File: src/rtl/fifo2.sv
// Synchronous FIFO whose entries are arrays of ARRAY_SIZE elements, written and read atomically.
// Define FIFO2_BYPASS_EN to forward an entry from in to out in the same cycle when the FIFO is empty.
module fifo2 #(
  parameter int WIDTH      = 64,
  parameter int ARRAY_SIZE = 4,
  parameter int DEPTH      = 4
) (
  input  logic                       clk,
  input  logic                       reset,
  input  logic [WIDTH-1:0]           in [ARRAY_SIZE-1:0],
  input  logic                       in_valid,
  output logic                       in_halt,
  output logic [WIDTH-1:0]           out [ARRAY_SIZE-1:0],
  output logic                       out_valid,
  input  logic                       out_halt,
  output logic [$clog2(DEPTH+1)-1:0] count
);

  localparam int PTR_W = $clog2(DEPTH);
  localparam int CNT_W = $clog2(DEPTH + 1);

  localparam logic [PTR_W-1:0] LAST_PTR  = PTR_W'(DEPTH - 1);
  localparam logic [CNT_W-1:0] FULL_CNT  = CNT_W'(DEPTH);

  logic [WIDTH-1:0] r_mem [DEPTH][ARRAY_SIZE];
  logic [PTR_W-1:0] r_wr_ptr;
  logic [PTR_W-1:0] r_rd_ptr;
  logic [CNT_W-1:0] r_count;

  logic w_empty;
  logic w_full;
  logic w_bypass;
  logic w_push;
  logic w_pop;
  logic w_wr_en;
  logic w_rd_adv;

  // Pointers wrap explicitly so non-power-of-two depths work.
  function automatic logic [PTR_W-1:0] next_ptr(input logic [PTR_W-1:0] p);
    return (p == LAST_PTR) ? '0 : p + 1'b1;
  endfunction

  assign w_empty = (r_count == '0);
  assign w_full  = (r_count == FULL_CNT);

`ifdef FIFO2_BYPASS_EN
  assign w_bypass = w_empty & in_valid & ~out_halt;
`else
  assign w_bypass = 1'b0;
`endif

  // Backpressure depends only on registered count, never on out_halt.
  assign in_halt   = w_full;
  assign out_valid = ~w_empty | w_bypass;
  assign count     = r_count;

  assign w_push = in_valid & ~in_halt;
  assign w_pop  = out_valid & ~out_halt;

  // A bypassed entry is handed straight through: no storage, no pointer movement.
  assign w_wr_en  = w_push & ~w_bypass;
  assign w_rd_adv = w_pop & ~w_bypass;

  always_comb begin
    for (int i = 0; i < ARRAY_SIZE; i++) begin
      out[i] = w_bypass ? in[i] : r_mem[r_rd_ptr][i];
    end
  end

  always_ff @(posedge clk) begin
    if (reset) begin
      r_wr_ptr <= '0;
      r_rd_ptr <= '0;
      r_count  <= '0;
    end else begin
      if (w_wr_en) begin
        r_wr_ptr <= next_ptr(r_wr_ptr);
      end
      if (w_rd_adv) begin
        r_rd_ptr <= next_ptr(r_rd_ptr);
      end
      unique case ({w_wr_en, w_rd_adv})
        2'b10:   r_count <= r_count + 1'b1;
        2'b01:   r_count <= r_count - 1'b1;
        default: r_count <= r_count;
      endcase
    end
  end

  // Storage is deliberately left unreset.
  always_ff @(posedge clk) begin
    if (!reset && w_wr_en) begin
      for (int i = 0; i < ARRAY_SIZE; i++) begin
        r_mem[r_wr_ptr][i] <= in[i];
      end
    end
  end

endmodule

File: config.mk
export PLATFORM = ihp-sg13g2
export DESIGN_NAME = fifo2
export DESIGN_NICKNAME = d
export VERILOG_FILES = /design/src/rtl/fifo2.sv
export SDC_FILE = /design/constraint.sdc
export NUM_CORES = 1
export LEC_CHECK = 0
export BUFFER_PORTS_ARGS = -buffer_cell sg13g2_buf_2
export CAP_MARGIN = 25
export CELL_PAD_IN_SITES_DETAIL_PLACEMENT = 2
export CELL_PAD_IN_SITES_GLOBAL_PLACEMENT = 2
export CORE_ASPECT_RATIO = 0.75
export CORE_UTILIZATION = 42
export CTS_BUF_LIST = sg13g2_buf_8
export DETAILED_ROUTE_END_ITERATION = 10
export PLACE_DENSITY_LB_ADDON = 0.1
export SLEW_MARGIN = 20
export SYNTH_ARGS = -nofsm -noshare
export SYNTH_HDL_FRONTEND = slang
export SYNTH_SLANG_ARGS = --single-unit
File: constraint.sdc
create_clock -name clk -period 1.28 [get_ports clk]
set_input_delay 0.192 -clock clk [delete_from_list [all_inputs] [get_ports clk]]
set_output_delay 0.192 -clock clk [all_outputs]
set_load 0.05 [all_outputs]
; After elaboration in Yosys (flattened, before gate mapping)
; Memory sizes are Yosys's and may differ from the RTL's. A register that Yosys moved wholly into a read port is not among the register bits.
; Index checks and enable logic that the tools add are counted.
[word_totals]
wordCells = 29
out_inout_bits = 261
mem_count = 1
reg_bits = 7
mem_bits_rw = 1024
inputBits = 260
[memory_table]
columns = name, words, width, read_ports, rd_ports_with_merged_regs, write_ports, line
row1 = r_mem, 4, 256, 1, 1, 1, 25  ; logic [WIDTH-1:0] r_mem [DEPTH][ARRAY_SIZE];
[classes]
mux = 7
n_bitwise = 5
n_addsub = 4
eq_ne = 5
reduce_logical = 4
[op_table]
columns = operator, n
row1 = $mux W2, 4
row2 = $eq A2 B2 Y1 const B, 3
row3 = $pmux W3 S2, 1
row4 = $add A2 B1 Y2 const B, 2
row5 = $add A3 B1 Y3 const B, 1
row6 = $eq A3 B3 Y1 const B, 1
row7 = $logic_not A3 Y1, 1
row8 = $not A1 Y1, 3
row9 = $sub A3 B1 Y3 const B, 1
row10 = $and A1 B1 Y1, 2
row11 = $eq A2 B1 Y1 const B, 1
row12 = $mux W1, 2
row13 = $reduce_bool A2 Y1, 1
row14 = $logic_and A1 B1 Y1, 1
row15 = $logic_not A1 Y1, 1

; Longest topological paths before layout
; Gate-level depths: netlist of run 1.
[logic_depth]
word_depth = 6
depth_mapped = 9
mapped_depth_nobuf = 4

; Least setup slack after synthesis of run 1
; Ideal clock, no wire load.
[synth_timing]
kind = flip-flop to flip-flop
from = reg r_count[0] (netlist: count[0])
to = mem r_mem[0][186] (netlist name)
path_buffers = 5
synth_period_minus_slack_ps = 1434
setup_time_ps = 122
arrival_time_ps = 1313
path_slack_ps = -154
stages_incl_launch_ff = 10
required_ps = 1158
cell_sequence = dfrbpq_1 -> buf_8 -> nand2b_2 -> o21ai_1 -> buf_2 -> nor4_2 -> buf_4 -> buf_8 -> buf_4 -> mux2_1
[synth_between]
elab_chain_len = 6
[synth_rtl]
columns = element, line
row1 = "start, declared", 28  ; logic [CNT_W-1:0] r_count;
row2 = "start signal, assigned", 83  ; 2'b10: r_count <= r_count + 1'b1;
row3 = "start signal, assigned", 84  ; 2'b01: r_count <= r_count - 1'b1;
row4 = "start signal, assigned", 85  ; default: r_count <= r_count;
row5 = $eq A3 B3 Y1, 44  ; assign w_full = (r_count == FULL_CNT);
row6 = $not A1 Y1, 57  ; assign w_push = in_valid & ~in_halt;
row7 = $and A1 B1 Y1, 57
row8 = $logic_and A1 B1 Y1, 92  ; if (!reset && w_wr_en) begin
row9 = $mux W1, 92
row10 = $mux W1 (not written as such), 94  ; r_mem[r_wr_ptr][i] <= in[i];
row11 = "end, declared", 25
; No other way between the ends.

==> results of run 1 <==
==> metrics by stage <==
| step | TNS, ns | worst slack (ns) | hold WS [ns] |
|---|---|---|---|
| floorplan | -28.02 | -0.04477 | 0.2933 |
| global placement | -48.34 | -0.1479 | 0.3059 |
| detailed placement | -59.21 | -0.1640 | 0.3091 |
| CTS | -172.21 | -0.4837 | 0.1423 |
| global route | -297.98 | -0.5485 | 0.1748 |
| finish | -149.34 | -0.3989 | 0.1988 |
==> layer usage <==
metal / vias to the layer above / wire length, µm
Metal2: 12340 / 96780
Metal1: 14230 / -
Metal5: - / 0
Metal3: 96 / 79090
Metal4: 0 / 967
==> synthesized netlist by cell type <==
library cell and n:
a21oi_1 3, buf_1 36, buf_2 39, buf_4 55, buf_8 51, dfrbpq_1 1033, inv_1 5, mux2_1 1024
mux4_1 256, nand2_1 3, nand2b_1 2, nand2b_2 1, nand3_1 3, nand3b_1 1, nor2_1 8, nor2b_1 2
nor3_1 2, nor4_1 1, nor4_2 3, o21ai_1 5, or2_1 1, or3_1 2, or4_1 1, tiehi 1
xnor2_1 3, xor2_1 1
==> power groups by stage <==
| stage | logic [mW] | clock network [mW] | registers, mW |
|---|---|---|---|
| floorplan | 12.7 | 0 | 58.1 |
| global placement | 16.8 | 0 | 59.3 |
| detailed placement | 17.0 | 0 | 59.5 |
| CTS | 19.4 | 19.1 | 59.1 |
| global route | 21.1 | 20.4 | 59.8 |
| finish | 20.0 | 18.9 | 59.1 |
==> tightest hold or removal path: stages <==
cell and delay [ns]:
buf_2 0.09, o21ai_1 0.07, buf_8 0.09, buf_1 0.08, xnor2_1 0.08, nor2_1 0.03
==> cell families after synthesis <==
group,Yosys count
muxes,1280
DFF,1033
buffers and inverters,186
and+or+nand+nor,30
AOI/OAI and AO/OA,8
xor gates and xnor gates,4
other,1
==> state kept, by name, indices dropped and copies added, names as in the netlist, named ones only <==
signal,flops
r_mem,1024
r_wr_ptr,2
r_rd_ptr,2
count,3
==> path summary, 6_finish.rpt <==
| kind | end | slack (ns) | cells after the start |
|---|---|---|---|
| worst max-delay path | out[163] | -0.40 | 5 |
| worst min-delay path | r_wr_ptr[0]$_SDFFE_PP0P_ | 0.20 | 6 |
| worst max register to register | r_mem[2][70]$_DFFE_PP_ | -0.17 | 10 |
| worst min register to register | r_mem[0][242]$_DFFE_PP_ | 0.31 | 1 |
==> cell type report <==
class | instances | area (µm²)
Clock buffer | 181 | 4269
Clock inverter | 2 | 23.59
Fill cell | 9674 | 78970
Inverter | 5 | 27.22
Multi-Input combinational cell | 1322 | 28790
Sequential cell | 1033 | 50610
Tie cell | 1033 | 7497
Timing Repair Buffer | 1234 | 22490
==> what timing repair did <==
| item | in CTS | in global routing |
|---|---|---|
| hold buffers | 258 | 0 |
| endpoints found under the hold margin | 1028 | 0 |
| resized for setup | 425 | 194 |
| cloned | 0 | 0 |
| endpoints found under the setup margin | 1085 | 1279 |
| setup buffers | 48 | 77 |
| pin swaps | 5 | 4 |
==> key figures, run 1 <==
Placement
  • Placed Cells: 4252
  • GP Congestion: 0.5215
  • Quantity of I/O buffers inserted on ports: 520
  • Placed Area: 98140 µm²
  • DP Wirelength: 129.3 mm

GRT
  • Metal3 Usage GRT: 16.28%
  • Metal4 Resource Use GR: 0%
  • Vias in the first global route: 31350
  • Antenna violations before repair: 0
  • Largest net degree at the start of global routing: 17
  • Metal2 usage: 22.82%
  • All-Layer GR Usage: 9.653%
  • Gr ovfl total: 0
  • First-pass GRT wire length: 256.4 mm
  • GRT busiest layer: Metal2

Critical path
  • CP endpoint kind: primary output
  • Kind of critical path: reg2out
  • CP max stage delay: 0.32 ns
  • FF-to-FF Start: count[0]$_SDFFE_PP0P_
  • WP buf/inv: 4
  • Worst EP required: 1.09 ns
  • Critical path arrival: 1.49 ns
  • CP max FO: 6
  • CP delay by family, top: buffers and inverters
  • Critical path's slowest cell: mux4_1
  • Startpoint type of the worst setup path: flop
  • Crit path cell chain: buf_8 -> buf_16 -> buf_8 -> mux4_1 -> buf_4
  • Cell repeated most along the worst path: buf_8

Floorplan
  • Die footprint: 227800 µm²
  • Tap cells: 0
  • Initial core utilization: 42.57%
  • DIE HEIGHT: 417.7 µm
  • Top Ports: 521
  • Core area: 192700 µm²
  • Row cnt: 100
  • Die X: 545.3 µm

Timing
  • Fin worst setup slack: -0.3989 ns
  • Setup repair after global routing missed its margin: true
  • Hold Vio Cnt, Final: 0
  • FMAX: 0.5956 GHz
  • Slew HR: 90.64%
  • Final setup viols: 1159
  • Slew Viols, Final: 0
  • Post-layout min period: 1.679 ns
  • Max-fanout violation count: 1
  • Fin Clk Skew: 0.02054 ns
  • Tightest Pin Transition: 0.2347 ns
  • Tcrit/Tclk final: 131.2%

Clock network
  • Clk pin slew, worst setup/hold paths: 0.04 ns
  • CTS buffer count: 179
  • Clock insertion delay at the later pin of the skew report: 0.47 ns
  • Root Buffer: buf_8
  • Clock Path Buffers: 4
  • H-tree depth: 5
  • CTS tree: done
  • Clk sinks: 1033

Pwr
  • Switch share: 21.04%
  • Power, Total: 97.94 mW
  • Clk pwr share: 19.3%
  • Pleak: 5972 nW
  • Combinational share of power: 20.4%
  • Internal cell power: 77.33 mW
  • Psw: 20.60 mW
  • Worst VDD drop: 12.80 mV
  • Sequential share of power: 60.3%
  • Pwr/cell area: 861.2 nW/µm²

Synthesis
  • Leading area contributor after synthesis: dfrbpq_1
  • Synth area leaders: dfrbpq_1 62%, mux2_1 23%, mux4_1 12%
  • Post-Syn Instances: 2542
  • Dominant combinational cell family by area after synthesis: multiplexers
  • Simple-gate area share of the yosys netlist: 0.3826%
  • Average cell area after synthesis: 32.27 µm²
  • Post-synthesis sequential area ratio: 61.69%
  • Post-Syn Area: 82030 µm²
  • Distinct cells, synth: 26
  • Synth Warn #: 1
  • Synth top area share: 61.69%
  • Post-synthesis mux area share: 34.54%
  • Compound-Gate Fraction of Synth Area: 0.08847%
  • XOR/XNOR Fraction of Synth Area: 0.07078%
  • #FFs+latches synth: 1033

Routing
  • Routed WL: 176.8 mm
  • Post-route DRC violation count: 0
  • Initial drt markers: 849
  • Via count: 26670
  • Drt first pass iters: 4
  • DR WL/cell: 36.77 µm
  • Routed vias/inst: 5.544
  • Final antenna-violating net count: 0

Cells and area
  • Nets: 5068
  • Share of layout cells above drive strength 1: 22.25%
  • Final cell count without fillers: 4810
  • Most common cell after layout, fill and taps aside: tiehi
  • Utilization after layout: 59.02%
  • Design Area, Final: 113700 µm²
  • N_diodes: 0
  • Area Growth Syn to Fin: 38.62%
  • Most frequent cells in the layout: 1033 x tiehi, 1028 x dfrbpq_1, 1024 x mux2_1

Status
  • Failing checks: fanout limit, setup timing
  • Status: finished, violations left

Min path
  • Hold_sp: in_valid
  • Worst Hold Class: in2reg

Run
  • # Max-Cap Violations: 0
(Power assumes the default switching activity.)
==> inputs of run 2 (changes only) <==
--- a/config.mk
+++ b/config.mk
@@ -5,14 +5,15 @@
 export SDC_FILE = /design/constraint.sdc
 export NUM_CORES = 1
 export LEC_CHECK = 0
-export BUFFER_PORTS_ARGS = -buffer_cell sg13g2_buf_2
 export CAP_MARGIN = 25
 export CELL_PAD_IN_SITES_DETAIL_PLACEMENT = 2
 export CELL_PAD_IN_SITES_GLOBAL_PLACEMENT = 2
-export CORE_ASPECT_RATIO = 0.75
-export CORE_UTILIZATION = 42
+export CORE_ASPECT_RATIO = 0.8
+export CORE_UTILIZATION = 45
 export CTS_BUF_LIST = sg13g2_buf_8
+export CTS_CLUSTER_SIZE = 5
 export DETAILED_ROUTE_END_ITERATION = 10
+export DONT_BUFFER_PORTS = 1
 export PLACE_DENSITY_LB_ADDON = 0.1
 export SLEW_MARGIN = 20
 export SYNTH_ARGS = -nofsm -noshare
==> run 2 against run 1 <==
- the flow still finishes with violations (fanout limit, setup timing)
- clock power rose by 36%
- cell area grew 5.0%
- highest routed layer is now Metal5
- sequential power rose by 1%
- critical path type unchanged
- flip-flop and latch count did not move
- final cell count shrank 3.0%
- die area is 6.2% lower
- setup slack worse by 0.036 ns
- utilization increased by 7.3 points
- routed wire length increased by 26%
- critical path depth increased by 1
==> key figures, run 2 (synthesis results as in run 1) <==
GRT
  • All-Layer GR Usage: 12.39% (+2.7 points)
  • Antenna violations before repair: 3 (+3)
  • Vias in the first global route: 32570 (+3.9%)
  • Largest net degree at the start of global routing: 17 (unchanged)
  • Gr ovfl total: 0 (unchanged)
  • First-pass GRT wire length: 299.6 mm (+17%)

Floorplan
  • Core area: 180200 µm² (-6.5%)
  • Row cnt: 100 (unchanged)
  • Die X: 512.4 µm (-6.0%)
  • Initial core utilization: 45.53% (+3.0 points)
  • Top Ports: 521 (unchanged)
  • Die footprint: 213600 µm² (-6.2%)
  • Tap cells: 0 (unchanged)
  • DIE HEIGHT: 416.9 µm (-0.20%)

Critical path
  • Startpoint type of the worst setup path: flop
  • Reg2Reg Depth: 9 (-1)
  • Kind of critical path: reg2out
  • R2r endpoint: r_mem[2][28]$_DFFE_PP_
  • Worst EP required: 1.09 ns (about the same)
  • WP buf/inv: 5 (+1)
  • R2R setup slack: -0.16 ns (about the same)
  • Cell repeated most along the worst path: buf_8
  • Crit path cell chain: buf_2 -> buf_8 -> buf_2 -> buf_8 -> mux4_1 -> buf_8
  • FF-to-FF Start: count[0]$_SDFFE_PP0P_
  • CP max FO: 4 (-2)
  • Critical path arrival: 1.52 ns (+0.03 ns)
  • CP endpoint kind: primary output
  • Critical path's slowest cell: mux4_1
  • CP max stage delay: 0.31 ns (about the same)
  • CP delay by family, top: buffers and inverters

Pwr
  • Combinational share of power: 21.3% (+0.9 points)
  • Switch share: 22.40% (+1.4 points)
  • Pleak: 5128 nW (-14%)
  • Sequential share of power: 55.1% (-5.2 points)
  • Clk pwr share: 23.6% (+4.3 points)
  • Worst VDD drop: 26.41 mV (+110%)
  • Internal cell power: 84.46 mW (+9.2%)
  • Pwr/cell area: 911.6 nW/µm² (+5.8%)
  • Psw: 24.39 mW (+18%)

Timing
  • Final setup viols: 1207 (+4.1%)
  • Slew HR: 91.03% (+0.39 points)
  • Post-layout min period: 1.715 ns (+0.03591 ns)
  • Tightest Pin Transition: 0.2250 ns (-0.009723 ns)
  • Tcrit/Tclk final: 134.0% (+2.8 points)
  • Fin worst setup slack: -0.4348 ns (-0.03591 ns)
  • Hold Vio Cnt, Final: 0 (unchanged)
  • Fin Clk Skew: 0.02469 ns (+0.004153 ns)
  • Post-Route Setup TNS: -148.29 ns (+1.056 ns)
  • FMAX: 0.5832 GHz (-2.1%)
  • Max-fanout violation count: 1 (unchanged)
  • Slew Viols, Final: 0 (unchanged)
  • Setup repair after global routing missed its margin: true

Status
  • Status: finished, violations left
  • Failing checks: fanout limit, setup timing

Cells and area
  • Fillers: 7995 (-17%)
  • Utilization after layout: 66.28% (+7.3 points)
  • Most common cell after layout, fill and taps aside: tiehi
  • Max FFs per register: 1024 (unchanged)
  • Area Growth Syn to Fin: 45.56%
  • Sequential cell area: 50610 µm² (about the same)
  • Most frequent cells in the layout: 1033 x tiehi, 1029 x dfrbpq_1, 1024 x mux2_1
  • Largest Register: r_mem
  • Share of layout cells above drive strength 1: 20.61% (-1.6 points)
  • Area of the multi-input gates: 28790 µm² (unchanged)
  • Nets: 4897 (-3.4%)
  • Design Area, Final: 119400 µm² (+5.0%)

Min path
  • WHS Endpoint: count[0]$_SDFFE_PP0P_
  • WHS Path Cells: 4 (-2)
  • Hold_sp: in_valid
  • Worst Hold Class: in2reg

Clock network
  • Clk sinks: 1033 (unchanged)
  • H-tree depth: 5 (unchanged)
  • Clock Path Buffers: 4 (unchanged)
  • Clock insertion delay at the later pin of the skew report: 0.49 ns (+0.02 ns)
  • Clk pin slew, worst setup/hold paths: 0.03 ns (about the same)
  • CTS tree: done
  • Root Buffer: buf_8
  • CTS buffer count: 256 (+43%)

Routing
  • Post-route DRC violation count: 0 (unchanged)
  • Routed vias/inst: 6.235 (+12%)
  • Wire length on Metal2: 132.6 mm (+37%)
  • DR WL/cell: 47.92 µm (+30%)
  • Via count: 29080 (+9.1%)
  • Routed WL: 223.5 mm (+26%)
  • Metal4 WL post-DR: 2.909 mm (+200%)
  • Final antenna-violating net count: 0 (unchanged)
  • Drt first pass iters: 5 (+1)
  • Routed Metal3 length: 87.91 mm (+11%)
  • Initial drt markers: 1402 (+65%)

Placement
  • DP Wirelength: 138.6 mm (+7.1%)
  • GP Congestion: 0.5357 (+2.7%)
  • Placed Area: 99160 µm² (+1.0%)
  • Quantity of I/O buffers inserted on ports: 0 (-100%)
  • Pre-CTS setup slack: -0.3614 ns (-0.1973 ns)

Run
  • # Max-Cap Violations: 0 (unchanged)
-- run 2: cell types whose count changed in the layout (fill, tap and decap cells not counted), sizes merged --
| cell | before | now |
|---|---|---|
| antennanp | 0 | 2 |
| dlygate4sd3 | 258 | 262 |
| inv | 7 | 17 |
| buf | 1157 | 995 |
-- run 2: worst max path at each step --
stage	slack [ns]	end	cells after the start
after floorplan	-0.04	r_mem[2][100]$_DFFE_PP_	9
after global placement	-0.13	r_mem[2][162]$_DFFE_PP_	8
after detailed placement	-0.36	out[116]	6
after CTS	-0.51	out[219]	5
after global routing	-0.61	out[219]	6
final	-0.43	out[214]	6
-- run 2: metal layers --
| metal | part of all wire [%] | global-route usage [%] | vias up |
|---|---|---|---|
| Metal5 | 0.025 | 0 | - |
| Metal3 | 39 | 18.30 | 346 |
| Metal1 | - | - | 13950 |
| Metal2 | 59 | 32.57 | 14780 |
| Metal4 | 1.3 | 0.1275 | 6 |
-- run 2: worst reg2reg max path: stages, from the launching register on --
cell	delay (ns)
dfrbpq_2	0.19
nand2b_2	0.09
o21ai_1	0.10
buf_8	0.12
nor4_2	0.19
buf_2	0.15
buf_16	0.09
buf_16	0.10
buf_16	0.10
mux2_1	0.19
-- run 2: cell type report --
class	instances	area share (%)
flip-flops and latches	1033	42.39
multi-input cells	1322	24.11
repair buffers	986	21.78
tie cells	1033	6.278
clock buffers	271	5.353
clock inverters	12	0.05622
inverters	5	0.02431
diodes	2	0.009117
-- run 2: through the flow --
step | std cells | hold slack (ns) | total power, mW
3_5_place_dp | 3981 | 0.2940 | 80.00
5_1_grt | 4663 | 0.02479 | 111.9
6_report | 4664 | 0.08619 | 108.9
3_3_place_gp | 3979 | 0.2865 | 78.88
2_1_floorplan | 3574 | 0.2933 | 70.80
4_1_cts | 4616 | 0.01204 | 106.8
-- run 2: what timing repair did --
action / in CTS / in global routing
hold buffers: 261 / 1
setup buffers: 91 / 62
gates resized for setup: 395 / 218
pin swaps: 6 / 7
setup endpoints to repair: 1186 / 1281
hold endpoints to repair: 1033 / 1
-- run 2: power by group through the flow --
stage | combinational [mW] | clock (mW) | sequential, mW
2_1_floorplan | 12.7 | 0 | 58.1
3_3_place_gp | 19.9 | 0 | 59.0
3_5_place_dp | 20.3 | 0 | 59.7
5_1_grt | 24.2 | 27.2 | 60.5
4_1_cts | 22.2 | 25.2 | 59.3
6_report | 23.2 | 25.7 | 59.9
